[src/rtl/seq_u_arrtm.sv]
`default_nettype none
// ============================================================================
// Module   : seq_u_arrtm
// Purpose  : Sequential shift-and-add unsigned multiplier with runtime
//            truncation. The operand bits below ke = min(k, N-1) are
//            dropped, giving ((a >> ke) * (b >> ke)) << (2*ke), and one
//            multiplier row is accumulated per cycle. The result is
//            returned over a valid/ready handshake.
// Revision : 1.0 - initial release
// ============================================================================
module seq_u_arrtm #(
  parameter int N  = 8,
  parameter int KW = $clog2(N)
) (
  input  logic            clk,
  input  logic            rst,
  input  logic            in_valid,
  output logic            in_ready,
  input  logic [N-1:0]    a,
  input  logic [N-1:0]    b,
  input  logic [KW-1:0]   k,
  output logic            out_valid,
  input  logic            out_ready,
  output logic [2*N-1:0]  prod,
  output logic            busy
);

  // Width of the row index, which runs from ke up to N-1.
  localparam int JW = (N > 1) ? $clog2(N) : 1;

  localparam logic [1:0] IDLE = 2'd0;
  localparam logic [1:0] MUL  = 2'd1;
  localparam logic [1:0] DONE = 2'd2;

  logic [1:0]     state_q, state_d;
  logic [N-1:0]   a_q, a_d;
  logic [N-1:0]   b_q, b_d;
  logic [2*N-1:0] acc_q, acc_d;
  logic [JW-1:0]  j_q, j_d;
  logic [2*N-1:0] prod_q, prod_d;

  logic [31:0]    k_ext;
  logic [JW-1:0]  ke;
  logic [N-1:0]   keep_mask;
  logic [2*N-1:0] row;
  logic [2*N-1:0] sum;
  logic           last_row;

  // The truncation level saturates at N-1, so at least the top row is
  // always processed.
  assign k_ext     = 32'(k);
  assign ke        = (k_ext > 32'(N - 1)) ? JW'(N - 1) : JW'(k_ext);
  assign keep_mask = {N{1'b1}} << ke;

  // One partial-product row. Because b_q has its low ke bits cleared and
  // the row index starts at ke, only a[i]&b[j] with i,j >= ke contribute.
  assign row      = {{N{1'b0}}, (a_q & {N{b_q[j_q]}})} << j_q;
  assign sum      = acc_q + row;
  assign last_row = (j_q == JW'(N - 1));

  assign in_ready  = (state_q == IDLE);
  assign out_valid = (state_q == DONE);
  assign busy      = (state_q != IDLE);
  assign prod      = prod_q;

  // Next-state logic: accept in IDLE, one row per cycle in MUL, hold in DONE.
  always_comb begin
    state_d = state_q;
    a_d     = a_q;
    b_d     = b_q;
    acc_d   = acc_q;
    j_d     = j_q;
    prod_d  = prod_q;
    case (state_q)
      IDLE: begin
        if (in_valid) begin
          a_d     = a & keep_mask;
          b_d     = b & keep_mask;
          acc_d   = '0;
          j_d     = ke;
          state_d = MUL;
        end
      end
      MUL: begin
        acc_d = sum;
        j_d   = j_q + 1'b1;
        if (last_row) begin
          prod_d  = sum;
          state_d = DONE;
        end
      end
      DONE: begin
        // No acceptance here: a new operand set waits for IDLE.
        if (out_ready) begin
          state_d = IDLE;
        end
      end
      default: begin
        state_d = IDLE;
      end
    endcase
  end

  // State registers; reset abandons any operation in flight.
  always_ff @(posedge clk) begin
    if (rst) begin
      state_q <= IDLE;
      a_q     <= '0;
      b_q     <= '0;
      acc_q   <= '0;
      j_q     <= '0;
      prod_q  <= '0;
    end else begin
      state_q <= state_d;
      a_q     <= a_d;
      b_q     <= b_d;
      acc_q   <= acc_d;
      j_q     <= j_d;
      prod_q  <= prod_d;
    end
  end

endmodule
`default_nettype wire

[config.mk]
export PLATFORM = ihp-sg13g2
export DESIGN_NAME = seq_u_arrtm
export DESIGN_NICKNAME = d
export VERILOG_FILES = /design/src/rtl/seq_u_arrtm.sv
export SDC_FILE = /design/constraint.sdc
export NUM_CORES = 1
export LEC_CHECK = 0
export BUFFER_PORTS_ARGS = -buffer_cell sg13g2_buf_2
export CORE_MARGIN = 20
export CORE_UTILIZATION = 35
export CTS_CLUSTER_SIZE = 4
export DETAILED_ROUTE_END_ITERATION = 8
export SYNTH_ARGS = -nofsm -noshare
export SYNTH_HDL_FRONTEND = slang
export SYNTH_SLANG_ARGS = --single-unit
[constraint.sdc]
create_clock -name clk -period 7.1 [get_ports clk]
set_clock_uncertainty 0.15 [all_clocks]
set_input_delay 1.065 -clock clk [delete_from_list [all_inputs] [get_ports clk]]
set_output_delay 1.065 -clock clk [all_outputs]
set_load 0.01 [all_outputs]
==> impl_summary.log, run 1 <==
INFO  metric vias = 3485
INFO  metric pin_count = 42
INFO  metric kind_of_critical_path = reg -> reg
INFO  metric die_h = between 150 and 200 um
INFO  metric wire_per_inst = between 20 and 25 um
INFO  metric gpl.final_weighted_congestion = between 0.4 and 0.5
INFO  metric first_iter_violations = approximately 160
INFO  metric postSynth.topFlopCell = sg13g2_dfrbpq_1
INFO  metric vdd.ir_drop.worst = approximately 1.3 mV
INFO  metric tightestPinTransition = between 0.3 and 0.4 ns
INFO  metric final_min_period_over_clock_period = 0.4564
INFO  metric layout.core_utilization = 0.4017
INFO  metric synth_area_per_cell = roughly 14 sq um
INFO  metric rsz0062_at_grt = false
INFO  metric post_route_total_power = ~0.00065 W
INFO  metric worst_setup_path_start_kind = register
INFO  metric clock-root-buffer = sg13g2_buf_8
INFO  metric cpMaxStageDelayCell = sg13g2_mux4_1
INFO  metric route.detailed.drc = 0
INFO  metric fill_cells = around 1200
INFO  metric synth.ff_latch_count = 53
INFO  metric clock_path_buffers = 2
INFO  metric die_x = approximately 180 um
INFO  metric max_fo_critical_path = 8
INFO  metric cts.sinks = 53
INFO  metric grt_start_max_net_pins = 9
INFO  metric hold_viol_final = 0
INFO  metric finish.net_count = ~600
INFO  metric outcome = completed
INFO  metric cts_made_buffers = 9
INFO  metric drt_pass1_iterations = 4
INFO  metric initial_antenna_violation_count = 0
INFO  metric h-tree-depth = 3
INFO  metric wl_metal3 = a little over 6000 um
INFO  metric cpMostUsedCell = sg13g2_a221oi_1
INFO  metric design.die.area = 0.03209 sq mm
INFO  metric r2r_slack = ~3.9 ns
INFO  metric crit_arrival = approximately 3.2 ns
INFO  metric metal4RoutedLength = 505 um
INFO  metric maxCapViolations = 0
INFO  metric cts_setup_buffers = 0
INFO  metric report.final.slew_viol_count = 0
INFO  metric ant_nets = 0
INFO  metric post_synth_num_cell_types = 38
INFO  metric cts.hold.buffers_added = 0
INFO  metric synth_seq_area_share = 0.3833
INFO  metric grt_usage = 0.06055
INFO  metric setup-violations-final = 0
INFO  metric slowest_delay = 0.38 ns
INFO  metric antenna_cells_inserted = 0
INFO  metric taps = 0
INFO  metric post_route_cells_drive_above_1_share = 0.1007
INFO  metric layout_min_cycle_time = 3.241 ns
INFO  metric final-seq-area = approximately 0.0026 sq mm
INFO  metric first_global_vias = between 3000 and 4000
INFO  metric syn-instance-count = 478
INFO  metric netlist_area = 0.006775 sq mm
INFO  metric drv_fanout = 0
INFO  metric max_freq = roughly 310 MHz
INFO  metric totalNegativeSetupSlack = 0 ns
INFO  metric p_leak = ~730 nW
INFO  metric number_of_port_buffers = between 40 and 50
INFO  metric worst_slew_slack_as_a_fraction_of_its_limit = 0.8517
INFO  metric routed_wirelength = ~14000 um
INFO  metric std_cell_rows = 36
INFO  metric required_time_reported_for_the_critical_path_endpoint = 7.01 ns
INFO  metric start_util = 0.3589
INFO  metric post-dp-hpwl = about 11000 um
INFO  metric areaGrowthSynthToFinish = 11.92%
INFO  metric worstPathCellList = buf_1 -> mux4_1 -> a21o_1 -> a22oi_1 -> a221oi_1 -> nor4_2 -> a221oi_1 -> a21oi_1 -> nor3_2 -> a21o_1 -> a221oi_1 -> xnor2_1 -> nand2_2 -> a21oi_2
INFO  metric drt_via_density = between 6 and 7
INFO  metric clkTransAtPathRegs = about 0.03 ns
INFO  metric global_route_wire_length_before_repair = about 22000 um
INFO  metric synth.yosys.warnings = 1
INFO  metric layout.cells.most_common = sg13g2_nor2_1
INFO  metric pwr_density_cell = between 80 and 90 mW/mm^2
INFO  metric wl_metal2 = a little over 7000 um
INFO  metric post_cts.resized_instances = 0
INFO  metric placeableCoreArea = 0.01888 sq mm
INFO  metric cts_tree = done
INFO  metric layout.cells.most_common_list = sg13g2_nor2_1, sg13g2_dfrbpq_1, sg13g2_tiehi
INFO  metric worstSkewPairLatency = 0.18 ns
INFO  metric multi_input_comb_area = 0.003696 sq mm
INFO  metric overflow = 0
INFO  metric crit_path_end_kind = register
INFO  metric min_path_type = reg -> reg
==> sequential cells by signal (all words and copies together) (netlist names) <==
register,count
state_q,2
j_q,3
b_q,8
acc_q,16
a_q,8
prod,16
==> Yosys cell counts, types with 2 or more instances <==
library cell,number,area (sq um)
sg13g2_nor2_1,70,508.0
sg13g2_dfrbpq_1,53,2596
sg13g2_nand2_1,42,304.8
sg13g2_a21oi_1,38,344.7
sg13g2_o21ai_1,33,299.4
sg13g2_buf_1,28,203.2
sg13g2_nand3_1,25,226.8
sg13g2_a22oi_1,22,238.7
sg13g2_nor3_1,17,154.2
sg13g2_inv_1,16,87.09
sg13g2_xnor2_1,14,203.2
sg13g2_and2_1,13,117.9
sg13g2_nand2b_1,13,117.9
sg13g2_nor2b_1,10,90.72
sg13g2_a221oi_1,9,130.6
sg13g2_nand4_1,9,97.98
sg13g2_mux2_1,8,145.2
sg13g2_or2_1,7,63.50
sg13g2_xor2_1,6,87.09
sg13g2_nand3b_1,5,63.50
sg13g2_mux4_1,4,152.4
sg13g2_nor4_1,4,43.55
sg13g2_or3_1,4,50.80
sg13g2_or4_1,4,58.06
sg13g2_a21o_1,3,38.10
sg13g2_and3_1,3,38.10
sg13g2_buf_2,3,27.22
sg13g2_buf_4,3,43.55
sg13g2_buf_16,2,90.72
sg13g2_nand2_2,2,21.77
==> cell type report <==
cell class / instances / share of cell area
multi-input cells: 371 / 0.4874
flip-flops and latches: 53 / 0.3424
repair buffers: 71 / 0.07777
tie cells: 53 / 0.05073
clock buffers: 9 / 0.02800
inverters: 16 / 0.01149
clock inverters: 3 / 0.002154
==> worst paths after layout <==
| kind | start | endpoint | cells after the start |
|---|---|---|---|
| worst max-delay path | j_q[0]$_SDFFE_PP0P_ | prod[12]$_SDFFE_PP0P_ | 14 |
| worst min-delay path | prod[6]$_SDFFE_PP0P_ | prod[6]$_SDFFE_PP0P_ | 2 |
| worst max register to register | j_q[0]$_SDFFE_PP0P_ | prod[12]$_SDFFE_PP0P_ | 14 |
| worst min register to register | prod[6]$_SDFFE_PP0P_ | prod[6]$_SDFFE_PP0P_ | 2 |
==> kinds of logic (layout without fill, tap and decap cells) <==
kind of cell           count (synthesis)  after routing  share of synthesized area
AO/OA/AOI/OAI                        106            106                     0.1574
XOR/XNOR                              20             20                    0.04285
buffers and inverters                 53             99                    0.07017
flip-flops                            53             53                     0.3833
multiplexers                          13             13                    0.04687
other                                  1             53                   0.001071
AND/OR/NAND/NOR                      232            232                     0.2984
==> report_power, final <==
part	switching (W)	internal [W]
clock	0.0000748	0.0000946
combinational	0.0000397	0.0000273
sequential	0.00000480	0.000411
==> through the flow <==
| stage | setup WS [ns] | hold WS (ns) | instances | instance area [sq um] |
|---|---|---|---|---|
| after floorplan | 4.539 | 0.1227 | 530 | 7152 |
| after global placement | 4.067 | 0.1363 | 564 | 7354 |
| after detailed placement | 3.902 | 0.1427 | 564 | 7354 |
| after CTS | 3.888 | 0.1514 | 576 | 7582 |
| after global routing | 3.584 | 0.1705 | 576 | 7582 |
| final | 3.859 | 0.1437 | 576 | 7582 |
==> routing by layer <==
metal,vias up,track usage,share of wire
Metal1,1852,-,-
Metal2,1546,0.1507,0.52
Metal3,85,0.09572,0.44
Metal4,2,0.002287,0.037
Metal5,-,0,0.0012
==> worst max-delay path: cells and delay by family (launching register included) <==
family,cells,cell delay (ns)
AOI/OAI and AO/OA,8,1.33
and+or+nand+nor,3,0.57
muxes,1,0.38
buffers and inverters,1,0.29
DFF,1,0.25
xor gates and xnor gates,1,0.16
Note: power is estimated with default switching activity, not from simulation.
==> run 2: changes to the inputs <==
==> constraint.sdc (replaced) <==
create_clock -name clk -period 3.3 [get_ports clk]
set_clock_uncertainty 0.15 [all_clocks]
set_input_delay 0.495 -clock clk [delete_from_list [all_inputs] [get_ports clk]]
set_output_delay 0.495 -clock clk [all_outputs]
set_load 0.01 [all_outputs]
==> run 2 against run 1 <==
Worst hold slack improved by 0.00092 ns. Global-route usage barely moved. Sequential share of layout area fell by 0.11 points. Die area did not move. Worst setup slack got worse by 3.6 ns. First-iteration DRC count fell by 10%. Core utilization rose by 0.13 points. Via count rose by 2.1%. Final area rose by 0.31%. Power rose by 120%. Highest routed layer is now Metal4.
==> impl_summary.log, run 2 (synthesis results as in run 1) <==
INFO  metric p_comb_frac = 0.102 (was 0.103)
INFO  metric first_iter_violations = 141 (was 157)
INFO  metric first_global_vias = 3575 (unchanged)
INFO  metric netSwitchingPower = 0.0002606 W (was 0.0001194 W)
INFO  metric finalHoldWorstSlack = 0.1447 ns (was 0.1437 ns)
INFO  metric drt_pass1_iterations = 4 (unchanged)
INFO  metric kind_of_critical_path = reg -> reg (unchanged)
INFO  metric cts.hold.buffers_added = 0 (unchanged)
INFO  metric grt_usage = 0.06073 (was 0.06055)
INFO  metric overflow = 0 (unchanged)
INFO  metric maxCapViolations = 0 (unchanged)
INFO  metric post_cts.resized_instances = 0 (unchanged)
INFO  metric final-seq-area = 0.002596 sq mm (unchanged)
INFO  metric max_freq = 333.1 MHz (was 308.6 MHz)
INFO  metric layout_min_cycle_time = 3.002 ns (was 3.241 ns)
INFO  metric max_fo_critical_path = 8 (unchanged)
INFO  metric metal4RoutedLength = 539 um (was 505 um)
INFO  metric worstSkewPairLatency = 0.18 ns (about the same)
INFO  metric placeableCoreArea = 0.01888 sq mm (unchanged)
INFO  metric cpMaxStageDelayCell = sg13g2_dfrbpq_1 (was sg13g2_mux4_1)
INFO  metric pin_count = 42 (unchanged)
INFO  metric crit_path_end_kind = register (unchanged)
INFO  metric number_of_port_buffers = 41 (unchanged)
INFO  metric setup-violations-final = 0 (unchanged)
INFO  metric post-dp-hpwl = 11160 um (was 10990 um)
INFO  metric clock-root-buffer = sg13g2_buf_8 (unchanged)
INFO  metric routed_wirelength = 13940 um (was 13740 um)
INFO  metric taps = 0 (unchanged)
INFO  metric cts_tree = done (unchanged)
INFO  metric final_min_period_over_clock_period = 0.9098 (was 0.4564)
INFO  metric crit_arrival = 2.89 ns (was 3.15 ns)
INFO  metric drt_via_density = 6.143 (was 6.050)
INFO  metric clock_path_buffers = 2 (unchanged)
INFO  metric cts_setup_buffers = 0 (unchanged)
INFO  metric multi_input_comb_area = 0.003696 sq mm (unchanged)
INFO  metric rsz0062_at_grt = false (unchanged)
INFO  metric vdd.ir_drop.worst = 1.948 mV (was 1.322 mV)
INFO  metric die_x = 179.1 um (unchanged)
INFO  metric vias = 3557 (was 3485)
INFO  metric cts.sinks = 53 (unchanged)
INFO  metric pwr_density_cell = 185.3 mW/mm^2 (was 86.17 mW/mm^2)
INFO  metric layout.cells.most_common_list = sg13g2_nor2_1, sg13g2_dfrbpq_1, sg13g2_tiehi (unchanged)
INFO  metric ant_nets = 0 (unchanged)
INFO  metric wl_metal2 = 7354 um (was 7169 um)
INFO  metric drv_fanout = 0 (unchanged)
INFO  metric wl_metal3 = 6044 um (was 6048 um)
INFO  metric antenna_cells_inserted = 0 (unchanged)
INFO  metric layout.cells.most_common = sg13g2_nor2_1 (unchanged)
INFO  metric maxUsedRoutingLayer = Metal4 (was Metal5)
INFO  metric std_cell_rows = 36 (unchanged)
INFO  metric h-tree-depth = 3 (unchanged)
INFO  metric cpMostUsedCell = sg13g2_a21oi_1 (was sg13g2_a221oi_1)
INFO  metric clkTransAtPathRegs = 0.03 ns (about the same)
INFO  metric finish.net_count = 601 (was 598)
INFO  metric slowest_delay = 0.26 ns (was 0.38 ns)
INFO  metric grt_start_max_net_pins = 9 (unchanged)
INFO  metric clockPowerShare = 0.261 (was 0.260)
INFO  metric start_util = 0.3589 (unchanged)
INFO  metric route.detailed.drc = 0 (unchanged)
INFO  metric tightestPinTransition = 0.3824 ns (was 0.3717 ns)
INFO  metric min_path_type = reg -> reg (unchanged)
INFO  metric wire_per_inst = 24.07 um (was 23.86 um)
INFO  metric gpl.final_weighted_congestion = 0.4919 (was 0.4909)
INFO  metric power.internal = 0.001148 W (was 0.0005333 W)
INFO  metric worstPathCellList = buf_1 -> buf_1 -> inv_1 -> nand3b_1 -> nand4_1 -> a21oi_1 -> nor2_1 -> nand3b_1 -> o21ai_1 -> a21oi_1 -> nor3_2 -> a21oi_1 -> nor3_1 -> a21oi_1 -> and3_1 -> nor3_1 (was buf_1 -> mux4_1 -> a21o_1 -> a22oi_1 -> a221oi_1 -> nor4_2 -> a221oi_1 -> a21oi_1 -> nor3_2 -> a21o_1 -> a221oi_1 -> xnor2_1 -> nand2_2 -> a21oi_2)
INFO  metric worst_setup_path_start_kind = register (unchanged)
INFO  metric worst_slew_slack_as_a_fraction_of_its_limit = 0.8475 (was 0.8517)
INFO  metric initial_antenna_violation_count = 0 (unchanged)
INFO  metric outcome = completed (unchanged)
INFO  metric totalNegativeSetupSlack = 0 ns (unchanged)
INFO  metric die_h = 179.1 um (unchanged)
INFO  metric post_route_cells_drive_above_1_share = 0.1019 (was 0.1007)
INFO  metric required_time_reported_for_the_critical_path_endpoint = 3.19 ns (was 7.01 ns)
INFO  metric fill_cells = 1200 (was 1235)
INFO  metric p_leak = 731.0 nW (was 725.5 nW)
INFO  metric power_switching_share = 0.1849 (was 0.1827)
INFO  metric design.die.area = 0.03209 sq mm (unchanged)
INFO  metric cts_made_buffers = 9 (unchanged)
INFO  metric sequentialPowerShare = 0.636 (was 0.637)
INFO  metric global_route_wire_length_before_repair = 22350 um (was 22190 um)
INFO  metric report.final.slew_viol_count = 0 (unchanged)
INFO  metric areaGrowthSynthToFinish = 12.27% (was 11.92%)
INFO  metric hold_viol_final = 0 (unchanged)
run 2: changes by cell type in the layout (fill, tap and decap cells not counted):
cell / before / now
sg13g2_buf_1: 30 / 32
sg13g2_buf_2: 41 / 42
run 2: worst max-delay path: cells and delay by family (launching register included):
family | cells | cell delay [ns]
buffers and inverters | 3 | 0.49
AND/OR/NAND/NOR | 8 | 1.16
flip-flops | 1 | 0.26
AO/OA/AOI/OAI | 5 | 0.80
run 2: worst paths after layout:
path / cells past startpoint / from / slack, ns / end
worst min register to register: 2 / prod[6]$_SDFFE_PP0P_ / 0.14 / prod[6]$_SDFFE_PP0P_
worst max register to register: 16 / j_q[1]$_SDFFE_PP0P_ / 0.30 / prod[15]$_SDFFE_PP0P_
worst min-delay path: 2 / prod[6]$_SDFFE_PP0P_ / 0.14 / prod[6]$_SDFFE_PP0P_
worst max-delay path: 16 / j_q[1]$_SDFFE_PP0P_ / 0.30 / prod[15]$_SDFFE_PP0P_
run 2: layout make-up:
cell class                      instances  share of cell area
Clock inverter                          3            0.002147
Timing Repair Buffer                   74             0.08063
Clock buffer                            9             0.02791
Inverter                               16             0.01145
Sequential cell                        53              0.3414
Tie cell                               53             0.05057
Multi-Input combinational cell        371              0.4859
run 2: power by group through the flow:
| stage | Combinational [W] | Sequential [W] | Clock [W] |
|---|---|---|---|
| 6_report | 0.000144 | 0.000897 | 0.000368 |
| 5_1_grt | 0.000161 | 0.000897 | 0.000406 |
| 4_1_cts | 0.000143 | 0.000897 | 0.000385 |
| 3_5_place_dp | 0.000143 | 0.000906 | 0 |
| 3_3_place_gp | 0.000140 | 0.000905 | 0 |
| 2_1_floorplan | 0.000122 | 0.000899 | 0 |
run 2: per-stage QoR:
stage | cells | power (W) | area (sq um) | util | setup WS, ns
final | 579 | 0.001410 | 7606 | 0.4029 | 0.2975
after global routing | 579 | 0.001464 | 7606 | 0.4029 | 0.05816
after CTS | 579 | 0.001425 | 7606 | 0.4029 | 0.3340
after detailed placement | 567 | 0.001048 | 7377 | 0.3908 | 0.3517
after global placement | 567 | 0.001045 | 7377 | 0.3908 | 0.4868
after floorplan | 530 | 0.001020 | 7152 | - | 0.7390
run 2: metal layers:
layer / global-route usage / vias to the layer above
Metal1: - / 1851
Metal2: 0.1527 / 1597
Metal3: 0.09616 / 109
Metal4: 0.0005718 / 0
Metal5: 0 / -
==> run 3: changes to the inputs <==
--- a/config.mk
+++ b/config.mk
@@ -10,6 +10,8 @@
 export CORE_UTILIZATION = 35
 export CTS_CLUSTER_SIZE = 4
 export DETAILED_ROUTE_END_ITERATION = 8
+export GPL_ROUTABILITY_DRIVEN = 0
+export PLACE_DENSITY_LB_ADDON = 0.3
 export SYNTH_ARGS = -nofsm -noshare
 export SYNTH_HDL_FRONTEND = slang
 export SYNTH_SLANG_ARGS = --single-unit
==> run 3 against run 2 <==
Cell count is 0.17% lower. First-iteration DRC count up 4.3%. Via count down 1.7%. Sequential share of layout area about the same. Clock power up 2%. Combinational power hardly changed. Global-route usage up 0.094 points. Worst setup slack got worse by 0.024 ns. Sequential power is essentially flat. Power grew 0.68%. Largest cell class unchanged.
==> impl_summary.log, run 3 (synthesis results as in run 1) <==
INFO  metric outcome = completed (unchanged)
INFO  metric cpMostUsedCell = sg13g2_nor3_1 (was sg13g2_a21oi_1)
INFO  metric post_layout_nonfiller_instances = 578 (was 579)
INFO  metric worst_setup_path_start_kind = register (unchanged)
INFO  metric worstSkewPairLatency = 0.18 ns (about the same)
INFO  metric cts_tree = done (unchanged)
INFO  metric worst_slew_slack_as_a_fraction_of_its_limit = 0.8499 (was 0.8475)
INFO  metric routed_wirelength = 14180 um (was 13940 um)
INFO  metric antenna_cells_inserted = 0 (unchanged)
INFO  metric report.final.slew_viol_count = 0 (unchanged)
INFO  metric global_route_wire_length_before_repair = 22600 um (was 22350 um)
INFO  metric taps = 0 (unchanged)
INFO  metric max_fo_critical_path = 8 (unchanged)
INFO  metric initial_antenna_violation_count = 0 (unchanged)
INFO  metric worstPathCellList = buf_1 -> nor2b_1 -> a22oi_1 -> nor3_1 -> o21ai_1 -> a221oi_1 -> nor4_2 -> a221oi_1 -> a21oi_1 -> nor4_1 -> nor4_1 -> nor3_1 -> a21oi_1 -> and3_1 -> nor3_1 (was buf_1 -> buf_1 -> inv_1 -> nand3b_1 -> nand4_1 -> a21oi_1 -> nor2_1 -> nand3b_1 -> o21ai_1 -> a21oi_1 -> nor3_2 -> a21oi_1 -> nor3_1 -> a21oi_1 -> and3_1 -> nor3_1)
INFO  metric overflow = 0 (unchanged)
INFO  metric slowest_delay = 0.25 ns (was 0.26 ns)
INFO  metric grt_usage = 0.06167 (was 0.06073)
INFO  metric ant_nets = 0 (unchanged)
INFO  metric numPlacedInstances = 566 (was 567)
INFO  metric areaGrowthSynthToFinish = 12.13% (was 12.27%)
INFO  metric grt_start_max_net_pins = 9 (unchanged)
INFO  metric required_time_reported_for_the_critical_path_endpoint = 3.19 ns (about the same)
INFO  metric min_path_type = reg -> reg (unchanged)
INFO  metric hold_viol_final = 0 (unchanged)
INFO  metric number_of_port_buffers = 41 (unchanged)
INFO  metric layout.cells.most_common_list = sg13g2_nor2_1, sg13g2_dfrbpq_1, sg13g2_tiehi (unchanged)
INFO  metric maxCapViolations = 0 (unchanged)
INFO  metric post_route_total_power = 0.001419 W (was 0.001410 W)
INFO  metric final_min_period_over_clock_period = 0.9171 (was 0.9098)
INFO  metric clock-root-buffer = sg13g2_buf_8 (unchanged)
INFO  metric crit_path_end_kind = register (unchanged)
INFO  metric drt_pass1_iterations = 4 (unchanged)
INFO  metric start_util = 0.3589 (unchanged)
INFO  metric layout_min_cycle_time = 3.026 ns (was 3.002 ns)
INFO  metric h-tree-depth = 3 (unchanged)
INFO  metric post_route_cells_drive_above_1_share = 0.1003 (was 0.1019)
INFO  metric kind_of_critical_path = reg -> reg (unchanged)
INFO  metric crit_arrival = 2.92 ns (was 2.89 ns)
INFO  metric layout.core_utilization = 0.4024 (was 0.4029)
INFO  metric first_iter_violations = 147 (was 141)
INFO  metric cpMaxStageDelayCell = sg13g2_nor4_1 (was sg13g2_dfrbpq_1)
INFO  metric design.die.area = 0.03209 sq mm (unchanged)
INFO  metric rsz0062_at_grt = false (unchanged)
INFO  metric cpLargestDelayFamily = simple AND/OR/NAND/NOR gates (unchanged)
INFO  metric pwr_density_cell = 186.8 mW/mm^2 (was 185.3 mW/mm^2)
INFO  metric route.detailed.drc = 0 (unchanged)
INFO  metric drv_fanout = 0 (unchanged)
INFO  metric post-dp-hpwl = 11150 um (was 11160 um)
INFO  metric grt.busiest_layer = Metal2 (unchanged)
INFO  metric vdd.ir_drop.worst = 3.612 mV (was 1.948 mV)
INFO  metric setup-violations-final = 0 (unchanged)
INFO  metric vias = 3498 (was 3557)
INFO  metric p_leak = 726.1 nW (was 731.0 nW)
INFO  metric layout.cells.most_common = sg13g2_nor2_1 (unchanged)
INFO  metric cts_made_buffers = 9 (unchanged)
INFO  metric clock_path_buffers = 2 (unchanged)
INFO  metric pin_count = 42 (unchanged)
INFO  metric post_cts.resized_instances = 0 (unchanged)
INFO  metric die_h = 179.1 um (unchanged)
INFO  metric die_x = 179.1 um (unchanged)
INFO  metric cts.sinks = 53 (unchanged)
INFO  metric drt_via_density = 6.052 (was 6.143)
INFO  metric wire_per_inst = 24.53 um (was 24.07 um)
INFO  metric cts_setup_buffers = 0 (unchanged)
INFO  metric global_route.usage.metal2 = 0.1588 (was 0.1527)
INFO  metric clkTransAtPathRegs = 0.03 ns (about the same)
INFO  metric worst-path-buf-inv = 1 (was 3)
INFO  metric placeableCoreArea = 0.01888 sq mm (unchanged)
INFO  metric grtUsagemetal4 = 0.001429 (was 0.0005718)
INFO  metric max_freq = 330.4 MHz (was 333.1 MHz)
INFO  metric std_cell_rows = 36 (unchanged)
INFO  metric cts.hold.buffers_added = 0 (unchanged)
INFO  metric finish.net_count = 600 (was 601)
INFO  metric first_global_vias = 3558 (was 3575)
INFO  metric totalNegativeSetupSlack = 0 ns (unchanged)
INFO  metric tightestPinTransition = 0.3764 ns (was 0.3824 ns)
INFO  metric globalRoutemetal3Util = 0.09407 (was 0.09616)
-- run 3: changes by cell type in the layout (fill, tap and decap cells not counted), sizes merged --
cell  previous run  this run
buf             83        82
-- run 3: worst min-delay path, delay by kind of cell (launching register included) --
family | cells | cell delay [ns]
flip-flops | 1 | 0.17
AO/OA/AOI/OAI | 1 | 0.05
AND/OR/NAND/NOR | 1 | 0.03
-- run 3: worst paths after layout --
| check | to | slack [ns] | cells after the start | startpoint |
|---|---|---|---|---|
| max | prod[15]$_SDFFE_PP0P_ | 0.27 | 15 | j_q[0]$_SDFFE_PP0P_ |
| min reg2reg | prod[10]$_SDFFE_PP0P_ | 0.14 | 2 | prod[10]$_SDFFE_PP0P_ |
| max reg2reg | prod[15]$_SDFFE_PP0P_ | 0.27 | 15 | j_q[0]$_SDFFE_PP0P_ |
| min | prod[10]$_SDFFE_PP0P_ | 0.14 | 2 | prod[10]$_SDFFE_PP0P_ |
-- run 3: metal layers --
metal,vias up,wire length (um)
Metal4,4,652
Metal5,-,20
Metal2,1534,7520
Metal3,103,5988
Metal1,1857,-
-- run 3: power breakdown --
group	internal (W)	switching, W
registers	0.000885	0.0000115
clock network	0.000204	0.000172
logic	0.0000590	0.0000872
total	0.00115	0.000271
-- run 3: per-stage QoR --
| stage | setup slack [ns] | hold WS [ns] | cell area, sq um |
|---|---|---|---|
| after floorplan | 0.7390 | 0.1227 | 7152 |
| after global placement | 0.4762 | 0.1374 | 7368 |
| after detailed placement | 0.3043 | 0.1391 | 7368 |
| after CTS | 0.2982 | 0.1474 | 7597 |
| after global routing | 0.006692 | 0.1673 | 7597 |
| final | 0.2736 | 0.1409 | 7597 |
-- run 3: cell type report --
class                   count  area [sq um]
fillers                  1220         11280
multi-input cells         371          3696
flip-flops and latches     53          2596
repair buffers             73         604.2
tie cells                  53         384.7
clock buffers               9         212.3
inverters                  16         87.09
clock inverters             3         16.33
